==> config.mk <==
export PLATFORM = ihp-sg13g2
export DESIGN_NAME = uart_rx_word_asm
export DESIGN_NICKNAME = d
export VERILOG_FILES = /design/src/rtl/uart_pkg.sv /design/src/rtl/uart_rx_timeout.sv /design/src/rtl/uart_rx_word_asm.sv
export SDC_FILE = /design/constraint.sdc
export NUM_CORES = 1
export LEC_CHECK = 0
export ABC_AREA = 0
export BUFFER_PORTS_ARGS = -buffer_cell sg13g2_buf_2
export CAP_MARGIN = 30
export CORE_MARGIN = 25
export CORE_UTILIZATION = 44
export DETAILED_ROUTE_END_ITERATION = 12
export GPL_TIMING_DRIVEN = 0
export MAX_ROUTING_LAYER = Metal4
export PLACE_DENSITY = 0.66
export SLEW_MARGIN = 20
export SYNTH_ARGS = -nofsm -noshare
export SYNTH_HDL_FRONTEND = slang
export SYNTH_SLANG_ARGS = --single-unit
==> constraint.sdc <==
create_clock -name clk -period 2.6 [get_ports clk]
set_input_delay 0.39 -clock clk [delete_from_list [all_inputs] [get_ports clk]]
set_output_delay 0.39 -clock clk [all_outputs]
set_load 0.01 [all_outputs]
==> src/rtl/uart_pkg.sv <==
// Shared types and constants for the UART RX word assembler.
//   BYTE_W               : width of one UART byte
//   uart_rx_asm_state_t  : assembler FSM states (ST_CHECK is only reachable when the
//                          UART_RX_CHKSUM_EN macro is defined)
package uart_pkg;

  localparam int unsigned BYTE_W = 8;

  typedef enum logic [0:0] {
    ST_COLLECT = 1'b0,
    ST_CHECK   = 1'b1
  } uart_rx_asm_state_t;

endpackage

==> src/rtl/uart_rx_timeout.sv <==
// Inter-byte timeout counter for the UART RX word assembler.
// Ports:
//   clk, rst_n : clock, asynchronous active-low reset
//   clr        : restart the count (a byte was sampled); has priority over expiry
//   run        : count this cycle (partial word pending and not stalled)
//   expired    : 1-cycle pulse when the count reaches TIMEOUT_CYCLES-1 while running
// TIMEOUT_CYCLES = 0 disables expiry entirely.
module uart_rx_timeout #(
  parameter int unsigned TIMEOUT_CYCLES = 1000000
) (
  input  logic clk,
  input  logic rst_n,
  input  logic clr,
  input  logic run,
  output logic expired
);

  localparam bit          Enabled = (TIMEOUT_CYCLES != 0);
  localparam int unsigned CntW    = Enabled ? $clog2(TIMEOUT_CYCLES + 1) : 1;
  localparam logic [CntW-1:0] CntMax = CntW'(Enabled ? TIMEOUT_CYCLES - 1 : 0);

  logic [CntW-1:0] cnt_q, cnt_d;
  logic            at_max;

  assign at_max  = (cnt_q == CntMax);
  assign expired = Enabled && run && !clr && at_max;

  always_comb begin
    cnt_d = cnt_q;
    if (clr) begin
      cnt_d = '0;
    end else if (run) begin
      cnt_d = at_max ? '0 : cnt_q + CntW'(1);
    end
  end

  always_ff @(posedge clk or negedge rst_n) begin
    if (!rst_n) begin
      cnt_q <= '0;
    end else begin
      cnt_q <= cnt_d;
    end
  end

endmodule

==> src/rtl/uart_rx_word_asm.sv <==
// UART RX word assembler: pops BYTES bytes from a first-word-fall-through RX FIFO, packs
// them MSB-first or LSB-first into one word and offers it on a valid/ready handshake.
// A partial word is dropped after TIMEOUT_CYCLES idle cycles (0 disables the timeout).
// Optional feature macro: UART_RX_CHKSUM_EN -- a trailing XOR checksum byte follows each
// payload; a mismatch drops the word and pulses chk_err.
// Ports:
//   clk, rst_n  : clock, asynchronous active-low reset
//   rx_empty    : FIFO empty flag           r_data     : FIFO head byte
//   rd_uart     : FIFO pop strobe (never two cycles in a row)
//   word_data   : last completed word       word_valid : word_data not yet consumed
//   word_ready  : consumer accepts word_data
//   frame_drop  : 1-cycle pulse, partial word dropped by timeout
//   chk_err     : 1-cycle pulse, checksum mismatch (constant 0 without the macro)
module uart_rx_word_asm
  import uart_pkg::*;
#(
  parameter int unsigned BYTES          = 2,
  parameter bit          MSB_FIRST      = 1'b1,
  parameter int unsigned TIMEOUT_CYCLES = 1000000
) (
  input  logic                    clk,
  input  logic                    rst_n,
  input  logic                    rx_empty,
  input  logic [BYTE_W-1:0]       r_data,
  output logic                    rd_uart,
  output logic [BYTE_W*BYTES-1:0] word_data,
  output logic                    word_valid,
  input  logic                    word_ready,
  output logic                    frame_drop,
  output logic                    chk_err
);

  localparam int unsigned WordW = BYTE_W * BYTES;
  localparam int unsigned CntW  = (BYTES > 1) ? $clog2(BYTES) : 1;
  localparam logic [CntW-1:0] LastCnt = CntW'(BYTES - 1);

  uart_rx_asm_state_t state_q, state_d;
  logic [CntW-1:0]    byte_cnt_q, byte_cnt_d;
  logic [WordW-1:0]   shift_q, shift_d;
  logic [WordW-1:0]   word_data_q, word_data_d;
  logic               word_valid_q, word_valid_d;
  logic               rd_uart_q, rd_uart_d;
  logic               frame_drop_q, frame_drop_d;
  logic               chk_err_q, chk_err_d;
`ifdef UART_RX_CHKSUM_EN
  logic [BYTE_W-1:0]  xor_q, xor_d;
`endif

  logic             last_byte;
  logic             completing;
  logic             partial;
  logic             state_ok;
  logic             stall;
  logic             pop_now;
  logic             tmo_run;
  logic             tmo_expired;
  logic [WordW-1:0] asm_word;

  // >= rather than == so a corrupted count still terminates the word.
  assign last_byte = (byte_cnt_q >= LastCnt);

`ifdef UART_RX_CHKSUM_EN
  assign completing = (state_q == ST_CHECK);
  assign partial    = (byte_cnt_q != '0) || (state_q == ST_CHECK);
  assign state_ok   = 1'b1;
`else
  assign completing = (state_q == ST_COLLECT) && last_byte;
  assign partial    = (byte_cnt_q != '0);
  assign state_ok   = (state_q == ST_COLLECT);
`endif

  // Only the pop that would complete a word waits for the consumer.
  assign stall   = completing && word_valid_q && !word_ready;
  // r_data is sampled at the same edge rd_uart rises.
  assign pop_now = !rx_empty && !rd_uart_q && !stall && state_ok;
  assign tmo_run = partial && !stall;

  uart_rx_timeout #(
    .TIMEOUT_CYCLES(TIMEOUT_CYCLES)
  ) u_timeout (
    .clk    (clk),
    .rst_n  (rst_n),
    .clr    (pop_now),
    .run    (tmo_run),
    .expired(tmo_expired)
  );

  // Shift register with the head byte placed in the lane selected by byte_cnt.
  always_comb begin
    asm_word = shift_q;
    for (int unsigned i = 0; i < BYTES; i++) begin
      if (byte_cnt_q == CntW'(i)) begin
        if (MSB_FIRST) begin
          asm_word[WordW-1-BYTE_W*i -: BYTE_W] = r_data;
        end else begin
          asm_word[BYTE_W*i +: BYTE_W] = r_data;
        end
      end
    end
  end

  always_comb begin
    state_d      = state_q;
    byte_cnt_d   = byte_cnt_q;
    shift_d      = shift_q;
    word_data_d  = word_data_q;
    word_valid_d = word_valid_q && !word_ready;
    rd_uart_d    = pop_now;
    frame_drop_d = tmo_expired;
    chk_err_d    = 1'b0;
`ifdef UART_RX_CHKSUM_EN
    xor_d        = xor_q;
`endif
    case (state_q)
      ST_COLLECT: begin
        if (pop_now) begin
          shift_d = asm_word;
`ifdef UART_RX_CHKSUM_EN
          xor_d   = (byte_cnt_q == '0) ? r_data : (xor_q ^ r_data);
`endif
          if (last_byte) begin
            byte_cnt_d = '0;
`ifdef UART_RX_CHKSUM_EN
            state_d = ST_CHECK;
`else
            word_data_d  = asm_word;
            word_valid_d = 1'b1;
`endif
          end else begin
            byte_cnt_d = byte_cnt_q + CntW'(1);
          end
        end else if (tmo_expired) begin
          byte_cnt_d = '0;
        end
      end
`ifdef UART_RX_CHKSUM_EN
      ST_CHECK: begin
        if (pop_now) begin
          state_d = ST_COLLECT;
          if (r_data == xor_q) begin
            word_data_d  = shift_q;
            word_valid_d = 1'b1;
          end else begin
            chk_err_d = 1'b1;
          end
        end else if (tmo_expired) begin
          state_d = ST_COLLECT;
        end
      end
`endif
      default: begin
        state_d    = ST_COLLECT;
        byte_cnt_d = '0;
      end
    endcase
  end

  always_ff @(posedge clk or negedge rst_n) begin
    if (!rst_n) begin
      state_q      <= ST_COLLECT;
      byte_cnt_q   <= '0;
      shift_q      <= '0;
      word_data_q  <= '0;
      word_valid_q <= 1'b0;
      rd_uart_q    <= 1'b0;
      frame_drop_q <= 1'b0;
      chk_err_q    <= 1'b0;
`ifdef UART_RX_CHKSUM_EN
      xor_q        <= '0;
`endif
    end else begin
      state_q      <= state_d;
      byte_cnt_q   <= byte_cnt_d;
      shift_q      <= shift_d;
      word_data_q  <= word_data_d;
      word_valid_q <= word_valid_d;
      rd_uart_q    <= rd_uart_d;
      frame_drop_q <= frame_drop_d;
      chk_err_q    <= chk_err_d;
`ifdef UART_RX_CHKSUM_EN
      xor_q        <= xor_d;
`endif
    end
  end

  assign rd_uart    = rd_uart_q;
  assign word_data  = word_data_q;
  assign word_valid = word_valid_q;
  assign frame_drop = frame_drop_q;
  assign chk_err    = chk_err_q;

endmodule

==> ihp-sg13g2_excerpts/config.mk <==
# From ihp-sg13g2/config.mk (excerpt)
# The design's config.mk overrides what is set with ?=.
export DONT_USE_CELLS += \
sg13g2_lgcp_1 \
sg13g2_sighold \
sg13g2_slgcp_1 \
sg13g2_dfrbp_2
export IO_PLACER_V ?= Metal2
export IO_PLACER_H ?= Metal3
export MIN_ROUTING_LAYER    ?= Metal2
export MAX_ROUTING_LAYER    ?= Metal5
==> ihp-sg13g2_excerpts/tech.lef <==
# From ihp-sg13g2/lef/sg13g2_tech.lef (excerpt)
LAYER Metal1
  TYPE ROUTING ;
  DIRECTION HORIZONTAL ;
  PITCH 0.42 ;
  WIDTH 0.16 ;
END Metal1
LAYER Metal2
  TYPE ROUTING ;
  DIRECTION VERTICAL ;
  PITCH 0.48 ;
  WIDTH 0.20 ;
END Metal2
LAYER Metal3
  TYPE ROUTING ;
  DIRECTION HORIZONTAL ;
  PITCH 0.42 ;
  WIDTH 0.20 ;
END Metal3
LAYER Metal4
  TYPE ROUTING ;
  DIRECTION VERTICAL ;
  PITCH 0.48 ;
  WIDTH 0.20 ;
END Metal4
LAYER Metal5
  TYPE ROUTING ;
  DIRECTION HORIZONTAL ;
  PITCH 0.42 ;
  WIDTH 0.20 ;
END Metal5
# From ihp-sg13g2/lef/sg13g2_stdcell.lef (excerpt)
SITE CoreSite
  CLASS CORE ;
  SIZE 0.48 BY 3.78 ;
END CoreSite
==> ihp-sg13g2_excerpts/setRC.tcl <==
# From ihp-sg13g2/setRC.tcl (excerpt)
# Resistance in kohm and capacitance in pF, per um of wire. Final timing uses extracted values instead.
set_layer_rc -layer Metal2 -resistance 2.53519E-03 -capacitance 1.69121E-04
set_layer_rc -layer Metal3 -resistance 1.54329E-03 -capacitance 1.82832E-04
set_layer_rc -layer Metal4 -resistance 6.31424E-04 -capacitance 1.66454E-04
set_layer_rc -layer Metal5 -resistance 6.84051E-04 -capacitance 8.57431E-05
set_wire_rc -signal -resistance 2.07259E-03 -capacitance 1.73072E-04
set_wire_rc -clock -resistance 2.48603E-03 -capacitance 1.44812E-04
==> ihp-sg13g2_excerpts/cells.lib <==
/* An excerpt, not the whole library; the values are those that the flow read. Cells: for some kinds
   of gate, the type with the most instances after synthesis of run 1. Some cells of the worst setup
   path after synthesis of run 1 are included. Delay tables are given for some arcs of that path,
   cut to the rows and columns near its slews and loads. Of an arc's conditions, only those that set
   its delay on the path are kept. Everything else is left out. */
/* ihp-sg13g2/lib/sg13g2_stdcell_typ_1p20V_25C.lib */
library (sg13g2_stdcell_typ_1p20V_25C) {
  delay_model : table_lookup;
  capacitive_load_unit (1,pf);
  leakage_power_unit : "1pW";
  time_unit : "1ns";
  voltage_unit : "1V";
  nom_temperature : 25;
  nom_voltage : 1.2;
  operating_conditions (sg13g2_stdcell_typ_1p20V_25C) {
    process : 1;
    temperature : 25;
    voltage : 1.2;
  }
  lu_table_template (TIMING_DELAY_7x7ds1) {
    variable_1 : input_net_transition;
    variable_2 : total_output_net_capacitance;
  }
  cell (sg13g2_buf_1) {
    area : 7.2576;
    pin (X) {
      direction : "output";
      function : "A";
      timing () {
        related_pin : "A";
        timing_sense : positive_unate;
        timing_type : combinational;
        cell_fall (TIMING_DELAY_7x7ds1) {
          index_1 ("0.0186, 0.0966, 0.174, 0.3294");
          index_2 ("0.001, 0.0234, 0.039, 0.0648, 0.108");
          values ( \
            "0.0526983, 0.107891, 0.142774, 0.200168, 0.296146", \
            "0.0854813, 0.142136, 0.177085, 0.234525, 0.330515", \
            "0.105421, 0.163464, 0.198522, 0.256115, 0.352066", \
            "0.132725, 0.194589, 0.229552, 0.287209, 0.383192" \
          );
        }
      }
    }
    pin (A) {
      direction : "input";
      capacitance : 0.00226339;
    }
  }
  cell (sg13g2_dfrbpq_1) {
    area : 48.9888;
    cell_leakage_power : 510.516;
    pin (Q) {
      direction : "output";
      function : "IQ";
    }
    pin (CLK) {
      direction : "input";
      capacitance : 0.00276968;
    }
    pin (D) {
      direction : "input";
      capacitance : 0.00141962;
    }
    pin (RESET_B) {
      direction : "input";
      capacitance : 0.00508666;
    }
    ff (IQ,IQN) {
      clear : "RESET_B'";
      clocked_on : "CLK";
      next_state : "D";
    }
  }
  cell (sg13g2_mux2_1) {
    area : 18.144;
    cell_leakage_power : 246.339;
    pin (X) {
      direction : "output";
      function : "(!S*A0)+(S*A1)";
      timing () {
        related_pin : "S";
        timing_sense : negative_unate;
        timing_type : combinational;
        when : "(A0 * !A1)";
        cell_rise (TIMING_DELAY_7x7ds1) {
          index_1 ("0.0966, 0.174, 0.3294");
          index_2 ("0.001, 0.0234");
          values ( \
            "0.148863, 0.218209", \
            "0.169573, 0.238893", \
            "0.198968, 0.268352" \
          );
        }
      }
    }
    pin (A0) {
      direction : "input";
      capacitance : 0.00278055;
    }
    pin (A1) {
      direction : "input";
      capacitance : 0.00288461;
    }
    pin (S) {
      direction : "input";
      capacitance : 0.00505031;
    }
  }
  cell (sg13g2_nand3_1) {
    area : 9.072;
    cell_leakage_power : 87.1848;
    pin (Y) {
      direction : "output";
      function : "!(A*B*C)";
    }
    pin (A) {
      direction : "input";
      capacitance : 0.00287977;
    }
    pin (B) {
      direction : "input";
      capacitance : 0.00300949;
    }
    pin (C) {
      direction : "input";
      capacitance : 0.00297917;
    }
  }
  cell (sg13g2_or2_1) {
    area : 9.072;
    pin (X) {
      direction : "output";
      function : "(A+B)";
      timing () {
        related_pin : "B";
        timing_sense : positive_unate;
        timing_type : combinational;
        cell_fall (TIMING_DELAY_7x7ds1) {
          index_1 ("0.0186, 0.0966");
          index_2 ("0.001, 0.0234, 0.039");
          values ( \
            "0.0860163, 0.150795, 0.186651", \
            "0.117977, 0.183621, 0.219802" \
          );
        }
      }
    }
    pin (A) {
      direction : "input";
      capacitance : 0.00246875;
    }
    pin (B) {
      direction : "input";
      capacitance : 0.00229712;
    }
  }
  cell (sg13g2_or3_1) {
    area : 12.7008;
    pin (X) {
      direction : "output";
      function : "(A+B+C)";
      timing () {
        related_pin : "B";
        timing_sense : positive_unate;
        timing_type : combinational;
        cell_fall (TIMING_DELAY_7x7ds1) {
          index_1 ("0.0186, 0.0966");
          index_2 ("0.001, 0.0234, 0.039");
          values ( \
            "0.128107, 0.203094, 0.240933", \
            "0.156272, 0.231527, 0.269774" \
          );
        }
      }
    }
    pin (A) {
      direction : "input";
      capacitance : 0.00259423;
    }
    pin (B) {
      direction : "input";
      capacitance : 0.00252763;
    }
    pin (C) {
      direction : "input";
      capacitance : 0.00240308;
    }
  }
}
Yosys cells after proc, flatten, opt, wreduce, memory -nomap -nowiden
Index checks and enable logic that the tools add are counted.
{"block": "word_totals", "register_bits": 56, "inputBits": 12, "output_inout_bits": 20}
{"block": "op_classes", "addsub": 2, "magnitude_cmp": 1, "eq_ne": 1, "mux": 10, "reduce_logical": 16}
{"operator": "two-way mux 20 bit", "n": 3}
{"operator": "adder 20 x 1 -> 20 bit (second input constant)", "n": 1}
{"operator": "== test 20 bit (second input constant)", "n": 1}
{"operator": "two-way mux 8 bit", "n": 2}
{"operator": "logical AND 1 bit", "n": 8}
{"operator": "zero test 1 bit", "n": 5}
{"operator": "two-way mux 1 bit", "n": 5}
{"operator": "nonzero test 2 bit", "n": 2}
{"operator": "AND reduction 2 bit", "n": 1}
{"operator": "adder 1 bit (second input constant)", "n": 1}
{"operator": "greater-or-equal comparator 1 bit (second input constant)", "n": 1}

Depth between registers and ports, before layout
Gate-level depths: netlist of run 1.
{"block": "logic_depth", "ltp_word": 10, "depth_mapped": 6, "mapped_depth_nobuf": 6}

By module
From an unflattened synthesis of run 1, not the netlist that was laid out.
{"block": "hier_totals", "hier_cells": 182, "hier_area_um2": 3988.0}
{"mod": "uart_rx_word_asm", "n_inst": 1, "cells_each": 67, "area_each_um2": 2052.1, "seq_area_each_um2": 1371.7}
{"mod": "uart_rx_timeout", "n_inst": 1, "cells_each": 115, "area_each_um2": 1935.9, "seq_area_each_um2": 979.8}

Least setup slack after synthesis of run 1
OpenSTA, ideal clock, no wires.
{"block": "synth_timing", "path_type": "input-to-reg", "start": "input rx_empty", "end": "register word_data_q[10] (netlist: word_data[10])", "setup_time_ns": 0.118, "t_arrival_ns": 1.126, "t_required_ns": 2.482, "path_slack_ns": 1.356, "path_stages": 5, "path_buffers": 2, "path_cell_list": "or2_1 or3_1 buf_1 buf_1 mux2_1"}
{"block": "synth_between", "elab_chain_cells": 4}
{"element": "start: declaration", "line_no": "uart_rx_word_asm.sv:23", "text": "input logic rx_empty,"}
{"element": "zero test 1 bit", "line_no": "uart_rx_word_asm.sv:75", "text": "assign pop_now = !rx_empty && !rd_uart_q && !stall && state_ok;"}
{"element": "logical AND 1 bit (2 in a row)", "line_no": "uart_rx_word_asm.sv:75"}
{"element": "AND reduction 2 bit (no line)"}
{"element": "end signal: assignment", "line_no": "uart_rx_word_asm.sv:175", "text": "word_data_q <= word_data_d;"}
{"element": "end: declaration", "line_no": "uart_rx_word_asm.sv:40", "text": "logic [WordW-1:0] word_data_q, word_data_d;"}
No other way between the ends.
A chain may end at the register's enable or synchronous reset.

Worst setup path in the final report of run 1
{"block": "layout_timing", "start": "register byte_cnt_q", "end": "register byte_cnt_q"}
{"block": "layout_between", "elab_chain_cells": 9, "word_cells_on_any_way": 13, "cone_classes": "1 x add/sub; 1 x order compare; 2 x mux; 9 x reduce/logical"}
{"element": "start: declaration", "line_no": "uart_rx_word_asm.sv:38", "text": "logic [CntW-1:0] byte_cnt_q, byte_cnt_d;"}
{"element": "start signal: assignment", "line_no": "uart_rx_word_asm.sv:173", "text": "byte_cnt_q <= byte_cnt_d;"}
{"element": "greater-or-equal comparator 1 bit", "line_no": "uart_rx_word_asm.sv:60", "text": "assign last_byte = (byte_cnt_q >= LastCnt);"}
{"element": "logical AND 1 bit (2 in a row)", "line_no": "uart_rx_word_asm.sv:73", "text": "assign stall = completing && word_valid_q && !word_ready;"}
{"element": "zero test 1 bit", "line_no": "uart_rx_word_asm.sv:75, uart_rx_word_asm.sv:76"}
{"element": "logical AND 1 bit", "line_no": "uart_rx_word_asm.sv:75"}
{"element": "zero test 1 bit", "line_no": "uart_rx_timeout.sv:26", "text": "assign expired = Enabled && run && !clr && at_max;"}
{"element": "logical AND 1 bit (2 in a row)", "line_no": "uart_rx_timeout.sv:26"}
{"element": "nonzero test 2 bit (no line)"}
Several ways; a longest one is shown, not always the timed one.

Use of the excerpt's cells after synthesis of run 1
{"cell_type": "dfrbpq_1", "n": 48, "total_area_um2": 2351.5}
{"cell_type": "mux2_1", "n": 24, "total_area_um2": 435.5}
{"cell_type": "nand3_1", "n": 21, "total_area_um2": 190.5}
{"cell_type": "buf_1", "n": 8, "total_area_um2": 58.1}
{"cell_type": "or3_1", "n": 6, "total_area_um2": 76.2}
{"cell_type": "or2_1", "n": 3, "total_area_um2": 27.2}
{"cell_type": "other types (23)", "n": 88, "total_area_um2": 860.0}
{"cell_type": "total", "n": 198, "total_area_um2": 3998.9}

Slew, load and delay along the worst setup path after synthesis of run 1
OpenSTA, ideal clock, no wires.
{"block": "synth_launch", "path_type": "input-to-reg", "port_arrival_ns": 0.3900}
{"cell_type": "or2_1", "pins": "B to X", "edge_in_out": "fall to fall", "input_slew_ns": 0.0000, "load_cap_pF": 0.0080, "arc_delay_ns": 0.0985, "t_out_ns": 0.4885}
{"cell_type": "or3_1", "pins": "B to X", "edge_in_out": "fall to fall", "input_slew_ns": 0.0425, "load_cap_pF": 0.0022, "arc_delay_ns": 0.1409, "t_out_ns": 0.6294}
{"cell_type": "buf_1", "pins": "A to X", "edge_in_out": "fall to fall", "input_slew_ns": 0.0321, "load_cap_pF": 0.0295, "arc_delay_ns": 0.1274, "t_out_ns": 0.7568}
{"cell_type": "buf_1", "pins": "A to X", "edge_in_out": "fall to fall", "input_slew_ns": 0.0980, "load_cap_pF": 0.0500, "arc_delay_ns": 0.2021, "t_out_ns": 0.9588}
{"cell_type": "mux2_1", "pins": "S to X", "edge_in_out": "fall to rise", "input_slew_ns": 0.1598, "load_cap_pF": 0.0014, "arc_delay_ns": 0.1670, "t_out_ns": 1.1259}
{"block": "synth_capture", "t_arrival_ns": 1.1259, "t_required_ns": 2.4818, "path_slack_ns": 1.3559}

==> results of run 1 <==
[cell usage after synthesis]
cell             count
sg13g2_dfrbpq_1     48
sg13g2_mux2_1       24
sg13g2_nand3_1      21
sg13g2_o21ai_1      12
sg13g2_nand4_1      11
sg13g2_nand2_1      10
sg13g2_nor2_1       10
sg13g2_buf_1         8
sg13g2_xor2_1        8
sg13g2_a21oi_1       6
sg13g2_and2_1        6
sg13g2_or3_1         6
sg13g2_inv_1         5
sg13g2_nor4_1        3
sg13g2_or2_1         3
sg13g2_a21o_1        2
sg13g2_a22oi_1       2
sg13g2_nor3_1        2
sg13g2_and3_1        1
sg13g2_and4_1        1
sg13g2_buf_2         1
sg13g2_nand2b_1      1
sg13g2_nor2_2        1
sg13g2_nor2b_1       1
sg13g2_nor3_2        1
sg13g2_nor4_2        1
sg13g2_or2_2         1
sg13g2_or3_2         1
sg13g2_tielo         1
[final cells by class]
class	instances	area, um^2
fill	469	4060
sequential	48	2350
multi-input combinational	135	1550
timing repair buffer	46	388
clock buffer	9	131
buffer	9	67.1
inverter	5	27.2
tie	1	7.26
[worst register-to-register path, delay by kind of cell, from the launching register on]
kind            cells  stage delay, ns
simple gates        1            0.16
buf+inv             4            0.63
compound gates      3            0.43
flops               1            0.22
[sequential cells by signal (all words and copies together), names as in the netlist]
name             count
byte_cnt_q           1
frame_drop           1
rd_uart              1
shift_q              8
u_timeout.cnt_q     20
word_data           16
word_valid           1
[how the worst max path moves through the flow]
stage                                endpoint  slack (ns)  cells past startpoint
after floorplan                 word_data[10]        1.36                      5
after CTS                          byte_cnt_q        1.05                      8
after global routing               byte_cnt_q        0.92                      8
final                              byte_cnt_q        1.04                      8
after global placement    u_timeout.cnt_q[14]        1.11                      7
after detailed placement   u_timeout.cnt_q[9]        0.86                      9
[cells by family (layout without fill, tap and decap cells)]
| family | count (synthesis) | in the layout | share of synthesized area (%) |
|---|---|---|---|
| and+or+nand+nor | 81 | 81 | 19.6 |
| DFF | 48 | 48 | 58.8 |
| muxes | 24 | 24 | 10.9 |
| AOI/OAI and AO/OA | 22 | 22 | 5.26 |
| buffers and inverters | 14 | 69 | 2.36 |
| xor gates and xnor gates | 8 | 8 | 2.90 |
| other | 1 | 1 | 0.181 |
[power by group through the flow]
stage	Combinational (mW)	Sequential [mW]	Clock, mW
final	0.441	1.38	0.278
after global routing	0.491	1.40	0.311
after CTS	0.453	1.38	0.287
after detailed placement	0.448	1.40	0
after global placement	0.423	1.39	0
after floorplan	0.228	1.40	0
[metal layers]
layer   share of wire [%]  track usage (%)
Metal2                 55             12.0
Metal4                2.3                0
Metal5                  0                -
Metal3                 42             6.93
[metrics by stage]
stage	cell area [um^2]	hold WS [ns]	total power, mW	setup slack, ns	utilization [%]
finish	4520	0.319	2.10	1.04	52.7
global route	4520	0.328	2.20	0.919	52.7
CTS	4520	0.322	2.12	1.05	52.7
detailed placement	4390	0.307	1.85	0.863	51.1
global placement	4270	0.303	1.81	1.11	49.8
floorplan	4000	0.295	1.63	1.36	-
==> summary.txt, run 1 <==
=======================================================================================
Relative slew slack ......................................................        85.6%
Accumulated negative setup slack .........................................         0 ns
Area of the die ..........................................................  0.0211 mm^2
Total congestion overflow ................................................            0
Post-synthesis to final-layout area growth ...............................        13.0%
Cell with the largest stage delay on the worst path ...................... sg13g2_dfrbpq_1
Clock-pin slew on the worst setup and hold paths .........................      0.04 ns
Count of nets left with antenna violations after detail routing ..........            0
Number of rows in the core area ..........................................           24
Maximum clock path buffer count ..........................................            2
Worst path most repeated cell ............................................ sg13g2_buf_1
Post-cts sizing count ....................................................            0
Post-synth cell types ....................................................           29
Total number of tap cells ................................................            0
TritonCTS Buffers ........................................................            9
Vias in the first global route ...........................................         1706
Setup repair after global routing missed its margin ......................        false
Net count after synthesis ................................................          210
Wire length on Metal2 ....................................................      3840 um
Switching share of total power ...........................................        21.1%
LEAKAGE ..................................................................       278 nW
Hold_sp .................................................................. word_data[3]
Horiz. Die Dim ...........................................................       145 um
Placeable core region .................................................... 0.00858 mm^2
DR vias ..................................................................         1607
Ranking of synthesized cells by area ..................................... sg13g2_dfrbpq_1, sg13g2_mux2_1, sg13g2_nand3_1
Switching power summed over all nets .....................................     0.444 mW
Syn Std Cell Area ........................................................ 0.00400 mm^2
Final GP Congestion ......................................................        0.562
Peak VDD IR ..............................................................      2.92 mV
GRT Total Usage ..........................................................        6.37%
Depth of the worst register-to-register path .............................            8
CTS H-tree lvls ..........................................................            3
Fraction of the cycle the final worst path needs .........................        60.0%
Setup Crit Path Kind ..................................................... flip-flop to flip-flop
Number of violations reported at the end of detailed-routing iteration 0 .           82
Overall die height .......................................................       145 um
Critical path endpoint category ..........................................    flip-flop
Number of cells traversed by the worst hold path .........................            1
Routed wire length .......................................................      6920 um
Ordered cell list for the critical path .................................. nor3_1 -> buf_2 -> buf_1 -> a21oi_1 -> buf_1 -> buf_1 -> o21ai_1 -> o21ai_1
Wire length on Metal4 ....................................................       157 um
Count of buffers added by post-CTS timing repair for setup ...............            0
Critical path required time ..............................................      2.71 ns
Starting density of the core .............................................        46.6%
Clock insertion delay at the later pin of the skew report ................      0.23 ns
Status ...................................................................    completed
Sort of element at the start of the critical path ........................    flip-flop
Cell area power density ..................................................  465 mW/mm^2
Count of pins over their slew limit ......................................            0
Filler-free cell count of the finished design ............................          253
Max incr delay on CP .....................................................      0.22 ns
R2r startpoint ...........................................................   byte_cnt_q
Actual slew at the worst max-slew pin ....................................     0.362 ns
Number of optimization iterations in the first detailed-route pass .......            4
Detail-routed via count per cell .........................................         6.35
Average footprint of a synthesized cell ..................................    20.2 um^2
Placed Instances .........................................................          244
Top delay family on crit path ............................................ buffers and inverters
Leading cell types in the layout, fill and taps excluded ................. sg13g2_dfrbpq_1, sg13g2_buf_2, sg13g2_buf_1, sg13g2_mux2_1, sg13g2_nand3_1
Clock Skew ...............................................................   0.00371 ns
Count of final setup violators ...........................................            0
Largest net degree at the start of global routing ........................            9
Design internal power ....................................................      1.66 mW
Hold buffer count at cts .................................................            0
Max Fanout on Critical Path ..............................................            8
Share of power burned in combinational logic .............................        21.0%
Area leader, netlist ..................................................... sg13g2_dfrbpq_1
# nets final .............................................................          267
Max-fanout violation count ...............................................            0
Detail Route Metal3 WL ...................................................      2920 um
Diodes inserted ..........................................................            0
Half-perimeter wire length after detailed placement ......................      5300 um
Clk pwr share ............................................................        13.2%
Number of failing hold endpoints at the final stage ......................            0
Clock period minus worst slack ...........................................      1.56 ns
Tightest Hold Check Type ................................................. flip-flop to flip-flop
CP bufs+invs .............................................................            4
Commonest non-fill, non-tap cell in the layout ........................... sg13g2_dfrbpq_1
Share of final-layout standard cells stronger than drive strength 1 ......        17.8%
Clock tree from TritonCTS ................................................        built
Fmax achieved ............................................................    0.641 GHz
I/O Buffers ..............................................................           30
Post-detailed-route DRC marker count .....................................            0
Max-cap check violation count ............................................            0
Synth top area share .....................................................        58.8%
Synthesis-stage register bit count .......................................           48
Root Buffer Master ....................................................... sg13g2_buf_4
Number of placed I/O pins ................................................           32
Share of power burned in registers .......................................        65.8%
Wire length of the first global-routing pass .............................     10900 um
Number of sinks on the clock net .........................................           48
Gate count after technology mapping ......................................          198
Warnings, synthesis ......................................................            1
Beginning of the critical path ...........................................   byte_cnt_q
Avg WL per Cell ..........................................................      27.4 um
Register area share after synthesis ......................................        58.8%
Setup slack, reg-to-reg ..................................................      1.04 ns
Hold Path Sink ........................................................... word_data[3]
Antenna violations before repair .........................................            0
R2R Path End .............................................................   byte_cnt_q
CP arrival ...............................................................      1.67 ns
=======================================================================================
(Power assumes the default switching activity.)
==> run 2: changes to the inputs <==
--- a/config.mk
+++ b/config.mk
@@ -5,7 +5,7 @@
 export SDC_FILE = /design/constraint.sdc
 export NUM_CORES = 1
 export LEC_CHECK = 0
-export ABC_AREA = 0
+export ABC_AREA = 1
 export BUFFER_PORTS_ARGS = -buffer_cell sg13g2_buf_2
 export CAP_MARGIN = 30
 export CORE_MARGIN = 25
@@ -13,7 +13,7 @@
 export DETAILED_ROUTE_END_ITERATION = 12
 export GPL_TIMING_DRIVEN = 0
 export MAX_ROUTING_LAYER = Metal4
-export PLACE_DENSITY = 0.66
+export PLACE_DENSITY = 0.67
 export SLEW_MARGIN = 20
 export SYNTH_ARGS = -nofsm -noshare
 export SYNTH_HDL_FRONTEND = slang
==> constraint.sdc (replaced) <==
create_clock -name clk -period 1.26 [get_ports clk]
set_input_delay 0.189 -clock clk [delete_from_list [all_inputs] [get_ports clk]]
set_output_delay 0.189 -clock clk [all_outputs]
set_load 0.01 [all_outputs]
==> summary.txt, run 2 <==
=======================================================================================
Root Buffer Master ....................................................... sg13g2_buf_4   unchanged
Placed Instances .........................................................          331   was 244
GRT Total Usage ..........................................................        7.20%   was 6.37%
Status ................................................................... complete, but fails checks   was completed
# nets final .............................................................          381   was 267
Placeable core region ....................................................  0.0105 mm^2   was 0.00858 mm^2
Failing checks ........................................................... setup timing
Post-detailed-route DRC marker count .....................................            0   unchanged
Number of placed I/O pins ................................................           32   unchanged
Maximum clock path buffer count ..........................................            2   unchanged
Tightest Hold Check Type ................................................. primary input to flip-flop   was flip-flop to flip-flop
TritonCTS Buffers ........................................................            9   unchanged
Area of all placed cells without fillers ................................. 0.00562 mm^2   was 0.00452 mm^2
Post-synthesis to final-layout area growth ...............................        18.1%   was 13.0%
I/O Buffers ..............................................................           30   unchanged
Clock insertion delay at the later pin of the skew report ................      0.23 ns   about the same
Number of rows in the core area ..........................................           27   was 24
Max Fanout on Critical Path ..............................................            5   was 8
Synthesis-stage register bit count .......................................           56   was 48
Count of final setup violators ...........................................            7   was 0
Share of power burned in registers .......................................        61.9%   was 65.8%
Flip-flop cell with the highest count after synthesis .................... sg13g2_dfrbpq_1   unchanged
Fillers ..................................................................          598   was 469
Total congestion overflow ................................................            0   unchanged
Number of sinks on the clock net .........................................           56   was 48
Clock period minus worst slack ...........................................      1.33 ns   was 1.56 ns
Avg WL per Cell ..........................................................      24.5 um   was 27.4 um
Leading cell types in the layout, fill and taps excluded ................. sg13g2_dfrbpq_1, sg13g2_buf_1, sg13g2_buf_2   was sg13g2_dfrbpq_1, sg13g2_buf_2, sg13g2_buf_1, sg13g2_mux2_1, sg13g2_nand3_1
LEAKAGE ..................................................................       335 nW   was 278 nW
Fraction of the cycle the final worst path needs .........................         106%   was 60.0%
Area of the die ..........................................................  0.0237 mm^2   was 0.0211 mm^2
Uppermost signal routing layer after detailed routing ....................       Metal4   unchanged
Diodes inserted ..........................................................            0   unchanged
Filler-free cell count of the finished design ............................          367   was 253
Relative slew slack ......................................................        90.2%   was 85.6%
Count of pins over their slew limit ......................................            0   unchanged
Setup Crit Path Kind ..................................................... flip-flop to flip-flop   unchanged
Overall die height .......................................................       154 um   was 145 um
CP arrival ...............................................................      1.44 ns   was 1.67 ns
Max-fanout violation count ...............................................            0   unchanged
Placed Area .............................................................. 0.00515 mm^2   was 0.00439 mm^2
Detail-routed via count per cell .........................................         5.99   was 6.35
Number of failing hold endpoints at the final stage ......................            0   unchanged
Net count after synthesis ................................................          296   was 210
Antenna violations before repair .........................................            0   unchanged
Actual slew at the worst max-slew pin ....................................     0.247 ns   was 0.362 ns
Half-perimeter wire length after detailed placement ......................      6440 um   was 5300 um
Worst Setup Slack post-DPL ...............................................    -0.478 ns   was 0.863 ns
Switching share of total power ...........................................        24.5%   was 21.1%
Clock tree from TritonCTS ................................................        built   unchanged
Wire length of the first global-routing pass .............................     14000 um   was 10900 um
Number of optimization iterations in the first detailed-route pass .......            4   unchanged
Area leader, netlist ..................................................... sg13g2_dfrbpq_1   unchanged
Warnings, synthesis ......................................................            1   unchanged
Share of final-layout standard cells stronger than drive strength 1 ......        24.0%   was 17.8%
Commonest non-fill, non-tap cell in the layout ........................... sg13g2_dfrbpq_1   unchanged
DR vias ..................................................................         2198   was 1607
Finished Core Util .......................................................        53.3%   was 52.7%
Largest reg by FF count .................................................. u_timeout.cnt_q   unchanged
Cell area power density ..................................................  953 mW/mm^2   was 465 mW/mm^2
Routed wire length .......................................................      8990 um   was 6920 um
Wire length on Metal4 ....................................................       190 um   was 157 um
Max-cap check violation count ............................................            0   unchanged
Vias in the first global route ...........................................         2134   was 1706
Largest net degree at the start of global routing ........................            9   unchanged
Register area share after synthesis ......................................        57.7%   was 58.8%
Clock-pin slew on the worst setup and hold paths .........................      0.05 ns   was 0.04 ns
Peak VDD IR ..............................................................      6.65 mV   was 2.92 mV
Library cell with the highest instance count after synthesis ............. sg13g2_dfrbpq_1   unchanged
Detail Route Metal3 WL ...................................................      3740 um   was 2920 um
Post-synth cell types ....................................................           25   was 29
Accumulated negative setup slack .........................................    -0.265 ns   was 0 ns
Gate count after technology mapping ......................................          284   was 198
Synth top area share .....................................................        57.7%   was 58.8%
Switching power summed over all nets .....................................      1.31 mW   was 0.444 mW
Setup repair after global routing missed its margin ......................         true   was false
Hold Worst Slack .........................................................     0.184 ns   was 0.319 ns
Fmax achieved ............................................................    0.752 GHz   was 0.641 GHz
Share of power burned in combinational logic .............................        26.4%   was 21.0%
Critical path endpoint category ..........................................    flip-flop   unchanged
Leading cell types by count after synthesis .............................. sg13g2_dfrbpq_1, sg13g2_nor2_1, sg13g2_inv_1   was sg13g2_dfrbpq_1, sg13g2_mux2_1, sg13g2_nand3_1
Hold buffer count at cts .................................................            0   unchanged
Clk pwr share ............................................................        11.7%   was 13.2%
Clock Skew ...............................................................   0.00248 ns   was 0.00371 ns
Number of violations reported at the end of detailed-routing iteration 0 .          143   was 82
Max reg flops ............................................................           20   unchanged
Slack of the critical path ...............................................   -0.0701 ns   was 1.04 ns
Starting density of the core .............................................        45.2%   was 46.6%
Wire length on Metal2 ....................................................      5060 um   was 3840 um
Design internal power ....................................................      4.04 mW   was 1.66 mW
Syn Std Cell Area ........................................................ 0.00476 mm^2   was 0.00400 mm^2
Total number of tap cells ................................................            0   unchanged
Ranking of synthesized cells by area ..................................... sg13g2_dfrbpq_1, sg13g2_a21oi_1, sg13g2_nor2_1   was sg13g2_dfrbpq_1, sg13g2_mux2_1, sg13g2_nand3_1
Tot Pwr ..................................................................      5.35 mW   was 2.10 mW
Final GP Congestion ......................................................        0.622   was 0.562
Horiz. Die Dim ...........................................................       154 um   was 145 um
CTS H-tree lvls ..........................................................            3   unchanged
Critical path required time ..............................................      1.37 ns   was 2.71 ns
Average footprint of a synthesized cell ..................................    16.7 um^2   was 20.2 um^2
Count of nets left with antenna violations after detail routing ..........            0   unchanged
Sort of element at the start of the critical path ........................    flip-flop   unchanged
=======================================================================================
==> run 2: changes by cell type after synthesis, moves of 4 or more <==
cell / delta
sg13g2_inv_1: +33
sg13g2_nor2_1: +32
sg13g2_a21oi_1: +28
sg13g2_nand2_1: +17
sg13g2_nand3_1: -16
sg13g2_nor3_1: +9
sg13g2_dfrbpq_1: +8
sg13g2_mux2_1: -8
sg13g2_xor2_1: -8
sg13g2_or3_1: -6
sg13g2_and2_1: -5
sg13g2_nand4_1: -5
sg13g2_nand2_2: +4
==> run 2: final timing paths <==
kind                                    startpoint                   to  slack (ns)  cells past startpoint
min in group asynchronous                    rst_n         word_data[9]        0.31                      2
worst min-delay path                      rx_empty           byte_cnt_q        0.18                      4
worst max-delay path            u_timeout.cnt_q[6]  u_timeout.cnt_q[16]       -0.07                     10
worst max register to register  u_timeout.cnt_q[6]  u_timeout.cnt_q[16]       -0.07                     10
worst min register to register         shift_q[14]          shift_q[14]        0.30                      2
max in group asynchronous                    rst_n         word_data[3]        0.37                      4
==> run 2: worst max-delay path, cell delays in order, from the launching register on <==
cell,delay (ns)
sg13g2_dfrbpq_2,0.22
sg13g2_nand2_2,0.05
sg13g2_nor3_2,0.12
sg13g2_nand4_1,0.17
sg13g2_nor3_2,0.11
sg13g2_nand3_1,0.16
sg13g2_buf_2,0.12
sg13g2_nor2_2,0.06
sg13g2_buf_1,0.08
sg13g2_nor2_1,0.04
sg13g2_nor3_2,0.07
==> run 2: layer usage <==
metal   vias up  global-route usage, %
Metal2     1001                   13.5
Metal5        -                      -
Metal4        0                      0
Metal3       53                   7.84
Metal1     1144                      -
==> run 2: cell type report <==
class                           count  area [um^2]  area share, %
Multi-Input combinational cell    178         1790           31.8
Clock buffer                        9          131           2.33
Timing Repair Buffer               74          631           11.2
Sequential cell                    56         2760           49.1
Tie cell                            1         7.26          0.129
Buffer                             10         81.6           1.45
Inverter                           39          223           3.97
==> run 2: power by group through the flow <==
stage                     sequential (mW)  clock (mW)  combinational [mW]
after floorplan                      3.37           0               0.781
after global placement               3.33           0                1.27
after detailed placement             3.34           0                1.35
after CTS                            3.31       0.647                1.41
after global routing                 3.35       0.712                1.58
final                                3.31       0.626                1.41
==> run 2: repair_timing <==
item                       CTS  global route
setup buffers               19            11
gates cloned                 0             0
pin swaps                   11            10
gates resized for setup     25            16
hold endpoints to repair     0             0
setup endpoints to repair   39            31
==> run 2: cells by family (layout without fill, tap and decap cells) <==
| group | count (synthesis) | in the layout | synth area share (%) |
|---|---|---|---|
| AOI/OAI and AO/OA | 49 | 49 | 9.46 |
| buffers and inverters | 49 | 132 | 6.07 |
| DFF | 56 | 56 | 57.7 |
| muxes | 16 | 16 | 6.10 |
| other | 1 | 1 | 0.153 |
| and+or+nand+nor | 113 | 113 | 20.5 |
==> run 3: changes to the inputs <==
--- a/config.mk
+++ b/config.mk
@@ -8,6 +8,7 @@
 export ABC_AREA = 1
 export BUFFER_PORTS_ARGS = -buffer_cell sg13g2_buf_2
 export CAP_MARGIN = 30
+export CORE_ASPECT_RATIO = 1.75
 export CORE_MARGIN = 25
 export CORE_UTILIZATION = 44
 export DETAILED_ROUTE_END_ITERATION = 12
==> summary.txt, run 3 (synthesized netlist as in run 2, its figures left out) <==
=======================================================================================
Top delay family on crit path ............................................ simple AND/OR/NAND/NOR gates   unchanged
Largest net degree at the start of global routing ........................            9   unchanged
Detail-routed via count per cell .........................................         6.09   was 5.99
Ordered cell list for the critical path .................................. nand2_2 -> nor3_2 -> nand4_1 -> buf_2 -> nor3_2 -> nand3_1 -> nor3_2 -> nand2_2 -> nand2b_2 -> nor2b_2   was nand2_2 -> nor3_2 -> nand4_1 -> nor3_2 -> nand3_1 -> buf_2 -> nor2_2 -> buf_1 -> nor2_1 -> nor3_2
Status ................................................................... complete, but fails checks   unchanged
Max-fanout violation count ...............................................            0   unchanged
Vias in the first global route ...........................................         2283   was 2134
Post-synthesis to final-layout area growth ...............................        19.3%   was 18.1%
Cell with the largest stage delay on the worst path ...................... sg13g2_dfrbpq_2   unchanged
Peak VDD IR ..............................................................      4.11 mV   was 6.65 mV
Worst Setup Slack post-DPL ...............................................    -0.554 ns   was -0.478 ns
Setup Crit Path Kind ..................................................... flip-flop to flip-flop   unchanged
Placed Area .............................................................. 0.00515 mm^2   unchanged
Critical path endpoint category ..........................................    flip-flop   unchanged
Clock Skew ...............................................................   0.00817 ns   was 0.00248 ns
Area of the die ..........................................................  0.0241 mm^2   was 0.0237 mm^2
Wire length of the first global-routing pass .............................     14900 um   was 14000 um
Share of final-layout standard cells stronger than drive strength 1 ......        24.9%   was 24.0%
LEAKAGE ..................................................................       314 nW   was 335 nW
DR vias ..................................................................         2272   was 2198
TritonCTS Buffers ........................................................            9   unchanged
Max-cap check violation count ............................................            0   unchanged
Number of rows in the core area ..........................................           35   was 27
Number of violations reported at the end of detailed-routing iteration 0 .          132   was 143
Diodes inserted ..........................................................            0   unchanged
Worst path most repeated cell ............................................ sg13g2_nor3_2   unchanged
Max reg flops ............................................................           20   unchanged
# nets final .............................................................          387   was 381
Total number of tap cells ................................................            0   unchanged
Leading cell types in the layout, fill and taps excluded ................. sg13g2_buf_1, sg13g2_dfrbpq_1, sg13g2_buf_2   was sg13g2_dfrbpq_1, sg13g2_buf_1, sg13g2_buf_2
Clock tree from TritonCTS ................................................        built   unchanged
Horiz. Die Dim ...........................................................       129 um   was 154 um
Final GP Congestion ......................................................        0.640   was 0.622
Clock-pin slew on the worst setup and hold paths .........................      0.05 ns   about the same
Sort of element at the start of the critical path ........................    flip-flop   unchanged
Number of sinks on the clock net .........................................           56   unchanged
Actual slew at the worst max-slew pin ....................................     0.243 ns   was 0.247 ns
Count of final setup violators ...........................................            4   was 7
Number of placed I/O pins ................................................           32   unchanged
CTS H-tree lvls ..........................................................            3   unchanged
Number of optimization iterations in the first detailed-route pass .......            4   unchanged
I/O Buffers ..............................................................           30   unchanged
Hold buffer count at cts .................................................            0   unchanged
Total congestion overflow ................................................            0   unchanged
GRT Total Usage ..........................................................        7.67%   was 7.20%
Tightest Hold Check Type ................................................. primary input to flip-flop   unchanged
Filler-free cell count of the finished design ............................          373   was 367
Hold Worst Slack .........................................................     0.182 ns   was 0.184 ns
CP bufs+invs .............................................................            1   was 2
Count of nets left with antenna violations after detail routing ..........            0   unchanged
Max Fanout on Critical Path ..............................................            4   was 5
Number of failing hold endpoints at the final stage ......................            0   unchanged
Slack of the critical path ...............................................    -0.142 ns   was -0.0701 ns
Relative slew slack ......................................................        90.3%   was 90.2%
Post-detailed-route DRC marker count .....................................            0   unchanged
Maximum clock path buffer count ..........................................            2   unchanged
Routed wire length .......................................................      9570 um   was 8990 um
Clock insertion delay at the later pin of the skew report ................      0.24 ns   was 0.23 ns
Failing checks ........................................................... setup timing   unchanged
Avg WL per Cell ..........................................................      25.6 um   was 24.5 um
Clock period minus worst slack ...........................................      1.40 ns   was 1.33 ns
Setup repair after global routing missed its margin ......................         true   unchanged
Placeable core region ....................................................  0.0103 mm^2   was 0.0105 mm^2
Count of pins over their slew limit ......................................            0   unchanged
Cell area power density ..................................................  956 mW/mm^2   was 953 mW/mm^2
Fraction of the cycle the final worst path needs .........................         111%   was 106%
Max incr delay on CP .....................................................      0.20 ns   was 0.22 ns
Half-perimeter wire length after detailed placement ......................      6890 um   was 6440 um
Starting density of the core .............................................        46.2%   was 45.2%
Commonest non-fill, non-tap cell in the layout ........................... sg13g2_buf_1   was sg13g2_dfrbpq_1
Largest reg by FF count .................................................. u_timeout.cnt_q   unchanged
Overall die height .......................................................       188 um   was 154 um
Antenna violations before repair .........................................            0   unchanged
Placed Instances .........................................................          331   unchanged
Root Buffer Master ....................................................... sg13g2_buf_4   unchanged
Accumulated negative setup slack .........................................    -0.418 ns   was -0.265 ns
CP arrival ...............................................................      1.53 ns   was 1.44 ns
Area of all placed cells without fillers ................................. 0.00567 mm^2   was 0.00562 mm^2
Critical path required time ..............................................      1.39 ns   was 1.37 ns
Fmax achieved ............................................................    0.713 GHz   was 0.752 GHz
=======================================================================================
==> run 3: changes by cell type in the layout (fill, tap and decap cells not counted), moves of 3 or more <==
cell | before | now
sg13g2_nor2_2 | 9 | 6
sg13g2_buf_1 | 44 | 49
sg13g2_buf_2 | 36 | 39
sg13g2_nor2_1 | 35 | 38
==> run 3: worst min-delay path, delay by kind of cell <==
family	cells	cell delay [ns]
buffers and inverters	3	0.13
AOI/OAI and AO/OA	1	0.07
==> run 3: worst paths after layout <==
check                      slack, ns  cells after the start                from             endpoint
max                            -0.14                     10  u_timeout.cnt_q[7]  u_timeout.cnt_q[19]
min                             0.18                      4          word_ready           word_valid
max reg2reg                    -0.14                     10  u_timeout.cnt_q[7]  u_timeout.cnt_q[19]
min reg2reg                     0.30                      2          shift_q[9]           shift_q[9]
max in group asynchronous       0.42                      4               rst_n         word_data[2]
min in group asynchronous       0.28                      2               rst_n         word_data[6]
==> run 3: layout make-up <==
type,instances,area [um^2]
Inverter,39,234
Sequential cell,56,2760
Tie cell,1,7.26
Multi-Input combinational cell,178,1790
Buffer,9,68.9
Fill cell,588,4620
Timing Repair Buffer,81,679
Clock buffer,9,131
==> run 3: repair_timing <==
item / 4_1_cts / 5_1_grt
pin swaps: 11 / 11
cloned: 0 / 0
endpoints found under the hold margin: 0 / 0
endpoints found under the setup margin: 41 / 46
resized for setup: 18 / 28
setup buffers: 30 / 11
==> run 3: routing by layer <==
| layer | global-route usage, % | up-vias | wire [um] |
|---|---|---|---|
| Metal1 | - | 1154 | - |
| Metal2 | 15.4 | 1040 | 5320 |
| Metal3 | 7.41 | 78 | 3590 |
| Metal4 | 0.225 | 0 | 658 |
| Metal5 | - | - | 0 |
==> run 3: where the power goes <==
group          internal [mW]  switching (mW)
sequential              3.18           0.165
clock                  0.264           0.373
combinational          0.628           0.813
==> run 3: through the flow <==
step / utilization (%) / total power, mW
finish: 55.1 / 5.42
global route: 55.1 / 5.73
CTS: 53.9 / 5.43
detailed placement: 50.1 / 4.70
global placement: 48.9 / 4.61
floorplan: - / 4.15
